$ cat config.mk
export PLATFORM = ihp-sg13g2
export DESIGN_NAME = conv3x3_mac_pipe
export DESIGN_NICKNAME = d
export VERILOG_FILES = /design/src/rtl/conv3x3_mac_pipe.sv
export SDC_FILE = /design/constraint.sdc
export NUM_CORES = 2
export LEC_CHECK = 0
export BUFFER_PORTS_ARGS = -buffer_cell sg13g2_buf_2
export CAP_MARGIN = 30
export CORE_MARGIN = 25
export CORE_UTILIZATION = 39
export DETAILED_ROUTE_END_ITERATION = 6
export PLACE_DENSITY = 0.59
export SLEW_MARGIN = 10
export SYNTH_ARGS = -nofsm -noshare
export SYNTH_HDL_FRONTEND = slang
export SYNTH_SLANG_ARGS = --single-unit
$ cat constraint.sdc
create_clock -name clk -period 3.3 [get_ports clk]
set_input_delay 0 -clock clk [delete_from_list [all_inputs] [get_ports clk]]
set_output_delay 0 -clock clk [all_outputs]
set_load 0.02 [all_outputs]
$ cat src/rtl/conv3x3_mac_pipe.sv
// 3x3 signed convolution MAC: a three-stage pipeline (multiply, accumulate plus bias,
// requantise), with writable kernel and bias registers and an output frame counter.
module conv3x3_mac_pipe #(
  parameter int ACC_W = 20
) (
  input  logic              clk,
  input  logic              rst_n,
  input  logic              valid_in,
  input  logic signed [7:0] win0,
  input  logic signed [7:0] win1,
  input  logic signed [7:0] win2,
  input  logic signed [7:0] win3,
  input  logic signed [7:0] win4,
  input  logic signed [7:0] win5,
  input  logic signed [7:0] win6,
  input  logic signed [7:0] win7,
  input  logic signed [7:0] win8,
  input  logic              w_load,
  input  logic [3:0]        w_addr,
  input  logic signed [7:0] w_data,
  input  logic              b_load,
  input  logic signed [15:0] b_data,
  input  logic [3:0]        shift,
  input  logic              relu_en,
  input  logic [7:0]        img_width,
  input  logic [7:0]        img_height,
  output logic signed [7:0] data_out,
  output logic              valid_out,
  output logic              frame_done
);

  localparam int N_TAPS = 9;
  localparam logic signed [ACC_W-1:0] SAT_MAX = ACC_W'(127);
  localparam logic signed [ACC_W-1:0] SAT_MIN = ACC_W'(-128);

  logic signed [7:0]       win    [N_TAPS];
  logic signed [7:0]       weight [N_TAPS];
  logic signed [15:0]      bias;

  logic                    v1;
  logic signed [15:0]      prod   [N_TAPS];
  logic                    v2;
  logic signed [ACC_W-1:0] acc;
  logic [15:0]             frame_cnt;

  assign win[0] = win0;
  assign win[1] = win1;
  assign win[2] = win2;
  assign win[3] = win3;
  assign win[4] = win4;
  assign win[5] = win5;
  assign win[6] = win6;
  assign win[7] = win7;
  assign win[8] = win8;

  // NOTE: the kernel is a small register file, not RAM, so it is reset like any other
  // flop; after reset every tap reads 0.
  always_ff @(posedge clk or negedge rst_n) begin
    if (!rst_n) begin
      for (int i = 0; i < N_TAPS; i++) weight[i] <= '0;
      bias <= '0;
    end else begin
      if (w_load && (w_addr < 4'd9)) weight[w_addr] <= w_data;
      if (b_load) bias <= b_data;
    end
  end

  // Stage 1: the products use the weights held before this edge, so a kernel write in
  // the same cycle only affects later windows.
  always_ff @(posedge clk or negedge rst_n) begin
    if (!rst_n) begin
      v1 <= 1'b0;
      for (int i = 0; i < N_TAPS; i++) prod[i] <= '0;
    end else begin
      v1 <= valid_in;
      if (valid_in) begin
        for (int i = 0; i < N_TAPS; i++) prod[i] <= win[i] * weight[i];
      end
    end
  end

  // Stage 2: sum the products and the bias at full accumulator width.
  logic signed [ACC_W-1:0] sum_c;

  // NOTE: combinational blocks use blocking '=' and assign a default first, so no
  // latch is inferred and later statements see the updated value.
  always_comb begin
    sum_c = {{(ACC_W-16){bias[15]}}, bias};
    for (int i = 0; i < N_TAPS; i++) begin
      sum_c = sum_c + {{(ACC_W-16){prod[i][15]}}, prod[i]};
    end
  end

  always_ff @(posedge clk or negedge rst_n) begin
    if (!rst_n) begin
      v2  <= 1'b0;
      acc <= '0;
    end else begin
      v2 <= v1;
      if (v1) acc <= sum_c;
    end
  end

  // Stage 3: round half up, arithmetic shift, optional ReLU, saturate to int8.
  logic [ACC_W-1:0]        rnd_add_c;
  logic signed [ACC_W-1:0] round_c;
  logic signed [ACC_W-1:0] shifted_c;
  logic signed [ACC_W-1:0] clip_c;
  logic signed [7:0]       sat_c;

  always_comb begin
    rnd_add_c = ({{(ACC_W-1){1'b0}}, 1'b1} << shift) >> 1;
    round_c   = acc + rnd_add_c;
    shifted_c = round_c >>> shift;
    clip_c    = shifted_c;
    if (relu_en && shifted_c[ACC_W-1]) clip_c = '0;
    sat_c = clip_c[7:0];
    if (clip_c > SAT_MAX)      sat_c = 8'sd127;
    else if (clip_c < SAT_MIN) sat_c = -8'sd128;
  end

  always_ff @(posedge clk or negedge rst_n) begin
    if (!rst_n) begin
      valid_out <= 1'b0;
      data_out  <= '0;
    end else begin
      valid_out <= v2;
      if (v2) data_out <= sat_c;
    end
  end

  // Frame counter advances with each result leaving stage 3; a zero-sized map disables it.
  logic [15:0] frame_total_c;
  assign frame_total_c = {8'd0, img_width} * {8'd0, img_height};

  always_ff @(posedge clk or negedge rst_n) begin
    if (!rst_n) begin
      frame_cnt  <= '0;
      frame_done <= 1'b0;
    end else begin
      frame_done <= 1'b0;
      if (v2) begin
        if (frame_total_c == 16'd0) begin
          frame_cnt <= '0;
        end else if (frame_cnt + 16'd1 == frame_total_c) begin
          frame_cnt  <= '0;
          frame_done <= 1'b1;
        end else begin
          frame_cnt <= frame_cnt + 16'd1;
        end
      end
    end
  end

endmodule

* Yosys cells after proc, flatten, opt, wreduce, memory -nomap -nowiden
Cells that the tools add are included.
Word-level totals: word-level logic and storage cells 71, input bits 126, output and inout bits 10, register bits 280
Cells by class: reduce and logical (&&, ||, !) cells 4, multiplexer cells 11, magnitude comparators 5, eq/ne operators 1, multiply operators 10, $add $sub $neg 11, shift-type cells 2, bitwise operators 1
Operators by type and width (number):
- multiplier 8 x 8 -> 16 bit | 10
- adder 20 bit | 5
- bitwise mux 72 bit | 1
- demux 8 bit (select 4 bit) | 1
- 2-to-1 mux 16 bit | 2
- 2-to-1 mux 8 bit | 3
- adder 19 x 16 -> 20 bit | 1
- adder 20 x 19 -> 20 bit | 1
- > comparator 20 x 8 -> 1 bit (second input constant) | 1
- less-than comparator 20 x 8 -> 1 bit (second input constant) | 1
- 2-to-1 mux 20 bit | 1
- left shift 1 x 4 -> 20 bit (first input constant) | 1
- >>> shifter 20 x 4 -> 20 bit | 1
- adder 18 x 16 -> 19 bit | 1
- adder 17 x 16 -> 18 bit | 1
- adder 16 x 16 -> 17 bit | 1
- adder 16 x 1 -> 16 bit (second input constant) | 1
- == test 16 bit | 1
- zero test 16 bit | 1
- >= comparator 5 bit (second input constant) | 1
- less-than comparator 5 x 1 -> 1 bit (second input constant) | 1
- NOT 4 -> 5 bit | 1
- less-than comparator 4 bit (second input constant) | 1
- logical AND 1 bit | 3
- 2-to-1 mux 1 bit | 3

* Logic depth before layout (Yosys ltp)
depth in word-level cells 9, mapped depth 34, mapped depth without buffers 22

* Worst setup path after synthesis
OpenSTA, ideal clock, no wires.
path kind register to register, start point register prod[99] in the netlist's numbering, end point register acc[19], data arrival time 3.373 ns, setup slack -0.189 ns, stages on the path, launching flop included 31, buffers on the path 8, data required time 3.183 ns, path through dfrbpq_1 -> buf_16 -> o21ai_1 -> nand4_1 -> a21o_1 -> buf_2 -> a22oi_1 -> buf_4 -> or3_2 -> buf_4 -> and4_1 -> or3_2 -> buf_2 -> nand2_1 -> xnor2_1 -> o21ai_1 -> nand3_1 -> buf_4 -> a221oi_1 -> buf_8 -> a221oi_1 -> or3_2 -> nand3_1 -> nand3_1 -> a22oi_1 -> nor2_2 -> buf_8 -> o21ai_1 -> nand3_1 -> a221oi_1 -> a21o_1
On the way: longest elaborated chain between the ends 7
RTL lines:
- from (decl) | RTL line 41 | logic signed [15:0] prod [N_TAPS];
- adder 18 x 16 -> 19 bit | RTL line 90 | sum_c = sum_c + {{(ACC_W-16){prod[i][15]}}, prod[i]};
- adder 19 x 16 -> 20 bit | RTL line 90
- adder 20 bit (5 in series) | RTL line 90
- to (signal assigned) | RTL line 100 | if (v1) acc <= sum_c;
- to (decl) | RTL line 43 | logic signed [ACC_W-1:0] acc;
No other way between the ends. A chain may end at the register's enable or synchronous reset.

* Final worst setup path
start point register prod[17] in the netlist's numbering, end point register acc[2]
On the way: longest elaborated chain between the ends 2
RTL lines (RTL line):
- adder 20 bit (2 in series) | 90
No other way between the ends.

==> results by group <==
Timing
  • Max-Slew Margin vs Limit: 64.3%
  • Max Slew Vio Count: 0
  • Setup Skew: 0.0111 ns
  • Worst-Margin Slew: 0.896 ns
  • Max Clock Freq: 271 MHz
  • Fin crit period: 3.69 ns
  • Hold WS: 0.107 ns
  • Setup slack after layout: -0.387 ns
  • Final hold vios: 0
  • Max-fanout violation count: 0
  • RSZ-0062 raised after global routing: true
  • Final Setup Violations: 8
  • Fin crit share: 112%

Cells and area
  • Share of layout cells above drive strength 1: 7.39%
  • Fin util: 42.3%
  • Fin nets: 8497
  • Area grow syn2layout: 7.56%
  • Finished Layout Cells: 8376
  • Fin area: 0.0962 sq mm
  • Fillers: 14756
  • Ant. Diodes: 0

Critical path
  • CP Max Fanout: 4
  • Top delay family on crit path: buffers and inverters
  • Reg-to-Reg End: acc[2]
  • Arrival time at the worst endpoint: 3.85 ns
  • Bufs and invs on worst path: 29
  • Largest stage delay on the critical path: 0.20 ns
  • Worst reg2reg path startpoint: prod[17]
  • Top cell by count, worst path: buf_1
  • CP Depth: 38
  • CP Launch Type: flip-flop
  • R2R Setup Slk: -0.39 ns
  • Crit. End Element: flip-flop
  • Worst r2r path cells: 38
  • Slowest cell on crit path: dfrbpq_2
  • Crit path kind: reg2reg
  • Worst EP required: 3.46 ns

Synthesis
  • Yosys cell types: 40
  • Synth area leaders: xnor2_1 (17%), dfrbpq_1 (15%), nand2_1 (8.9%)
  • #FFs+latches synth: 280
  • Primary FF master, synth: dfrbpq_1
  • Most frequent cell after synthesis: nand2_1
  • Mapped Cells: 7904
  • Syn nets: 8030
  • Synth warnings: 1
  • Syn Area/Cell: 11.3 sq um
  • Sequential fraction of the synthesis area: 15.3%
  • Post-Syn Area: 0.0895 sq mm
  • Commonest cells in the netlist: nand2_1 (1091), xnor2_1 (1069), buf_1 (825)
  • Share of the synthesized area in the top cell type: 17.3%
  • Yosys top cell by area: xnor2_1

Floorplan
  • Initial core utilization: 39.3%
  • Core area: 0.228 sq mm
  • Chip height: 529 um
  • Tapcell count: 0
  • Die outline width: 529 um
  • I/O pin total: 136
  • Die footprint: 0.280 sq mm
  • FP Rows: 126

Clock tree
  • H-tree depth: 3
  • Clock net sink count: 280
  • Root buffer cell: buf_16
  • Longest Clk Path Bufs: 3
  • CTS tree: done
  • Clock latency on the worst-skew pair: 0.29 ns
  • Clock transition at path regs: 0.03 ns
  • TritonCTS Buffers: 45

Route
  • Avg WL per Cell: 23.8 um
  • Vias per Instance: 6.06
  • Starting DRT DRC Count: 2827
  • Final ANT Viol Nets: 0
  • Via Count: 50781
  • Post-route DRC: 0
  • Drt total wl: 199 mm
  • DR pass1 iterations: 5

Place
  • Placed cell areas: 0.0897 sq mm
  • Final estimated routing congestion in global placement: 0.496
  • I/O Buffers: 135
  • DPL Wire Length: 161 mm
  • # placed instances: 7974

GRT
  • Vias in the first global route: 48355
  • Initial antenna violation count: 1
  • Largest net degree at the start of global routing: 9
  • First-pass GRT wire length: 304 mm
  • GRT Resource Usage Total: 8.71%
  • Global route overflow: 0

Flow run
  • Max-cap violations: 0

Worst hold path
  • Hold path endpoint: prod[96]
  • Worst Hold Launch: win2[0]
  • Hold crit path type: in2reg
  • Hold path cells: 4

Status
  • Failing checks: setup timing
  • Outcome: finished, violations left
## repair_timing
item                                   in CTS  in global routing
setup endpoints to repair                  14                 67
setup buffers                             103                238
resized for setup                          41                264
endpoints found under the hold margin      38                  0
hold buffers                               32                  0
pin swaps                                  84                290
## per-stage QoR
step                setup WS [ns]  TNS [ns]
finish                     -0.387     -1.57
global placement           -0.123     -1.53
global route               -0.694     -6.65
CTS                        -0.104    -0.362
floorplan                 -0.0395   -0.0558
detailed placement         -0.258     -4.43
## how the worst max path moves through the flow
stage	from	slack, ns	to
after floorplan	prod[67]	-0.04	acc[19]
after global placement	img_width[1]	-0.12	frame_cnt[7]
after detailed placement	img_width[1]	-0.26	frame_cnt[11]
after CTS	prod[51]	-0.10	acc[19]
after global routing	prod[1]	-0.69	acc[2]
final	prod[17]	-0.39	acc[2]
## layout make-up
class | instances | area, sq um | area share, %
Clock buffer | 50 | 2250 | 2.33
Clock inverter | 2 | 16.3 | 0.0170
Timing Repair Buffer | 1456 | 12100 | 12.6
Inverter | 230 | 1260 | 1.31
Sequential cell | 280 | 13800 | 14.4
Multi-Input combinational cell | 6358 | 66800 | 69.4
## kinds of logic (layout without fill, tap and decap cells)
| logic type | count (synthesis) | in the layout | share of synthesized area [%] |
|---|---|---|---|
| buffers and inverters | 1266 | 1738 | 10.9 |
| XOR/XNOR | 1373 | 1373 | 22.3 |
| AND/OR/NAND/NOR | 3032 | 3032 | 28.1 |
| flip-flops | 280 | 280 | 15.3 |
| multiplexers | 203 | 203 | 4.19 |
| AO/OA/AOI/OAI | 1750 | 1750 | 19.2 |
## flip-flops by register name, summed over array words and instances (netlist names)
register,cells
v2,1
acc,20
data_out,8
prod,144
valid_out,1
weight,72
frame_done,1
bias,16
v1,1
frame_cnt,16
## tightest hold or removal path, cell delays in order
cell,delay (ns)
buf_2,0.10
buf_1,0.15
nand3_1,0.06
o21ai_1,0.04
## metal layers
layer | global-route usage [%] | wire length [um]
Metal4 | 0.230 | 8120
Metal5 | 0 | 22
Metal2 | 20.9 | 103000
Metal3 | 14.3 | 88100
## cell usage in the layout (no fill, tap or decap), types with 21 or more instances in the layout
master	count
nor3_1	129
buf_4	21
buf_16	51
and3_1	32
xor2_1	304
nor3_2	21
buf_1	1110
nor2b_1	150
nor2_2	31
a221oi_1	75
buf_2	258
nand4_1	92
dfrbpq_1	227
a21oi_1	497
mux2_1	199
or3_1	22
nand3_1	150
nand2_2	48
o21ai_1	804
dfrbpq_2	53
nor2_1	612
a21o_1	152
inv_1	224
dlygate4sd3_1	32
nand2b_1	222
buf_8	34
xnor2_1	1069
a21oi_2	64
and2_1	195
or2_1	163
a22oi_1	158
nor4_1	27
nand3b_1	34
nand2_1	1051
Power is not shown: default switching activity piles up to over one toggle a cycle in this logic, so the estimate is an artifact.
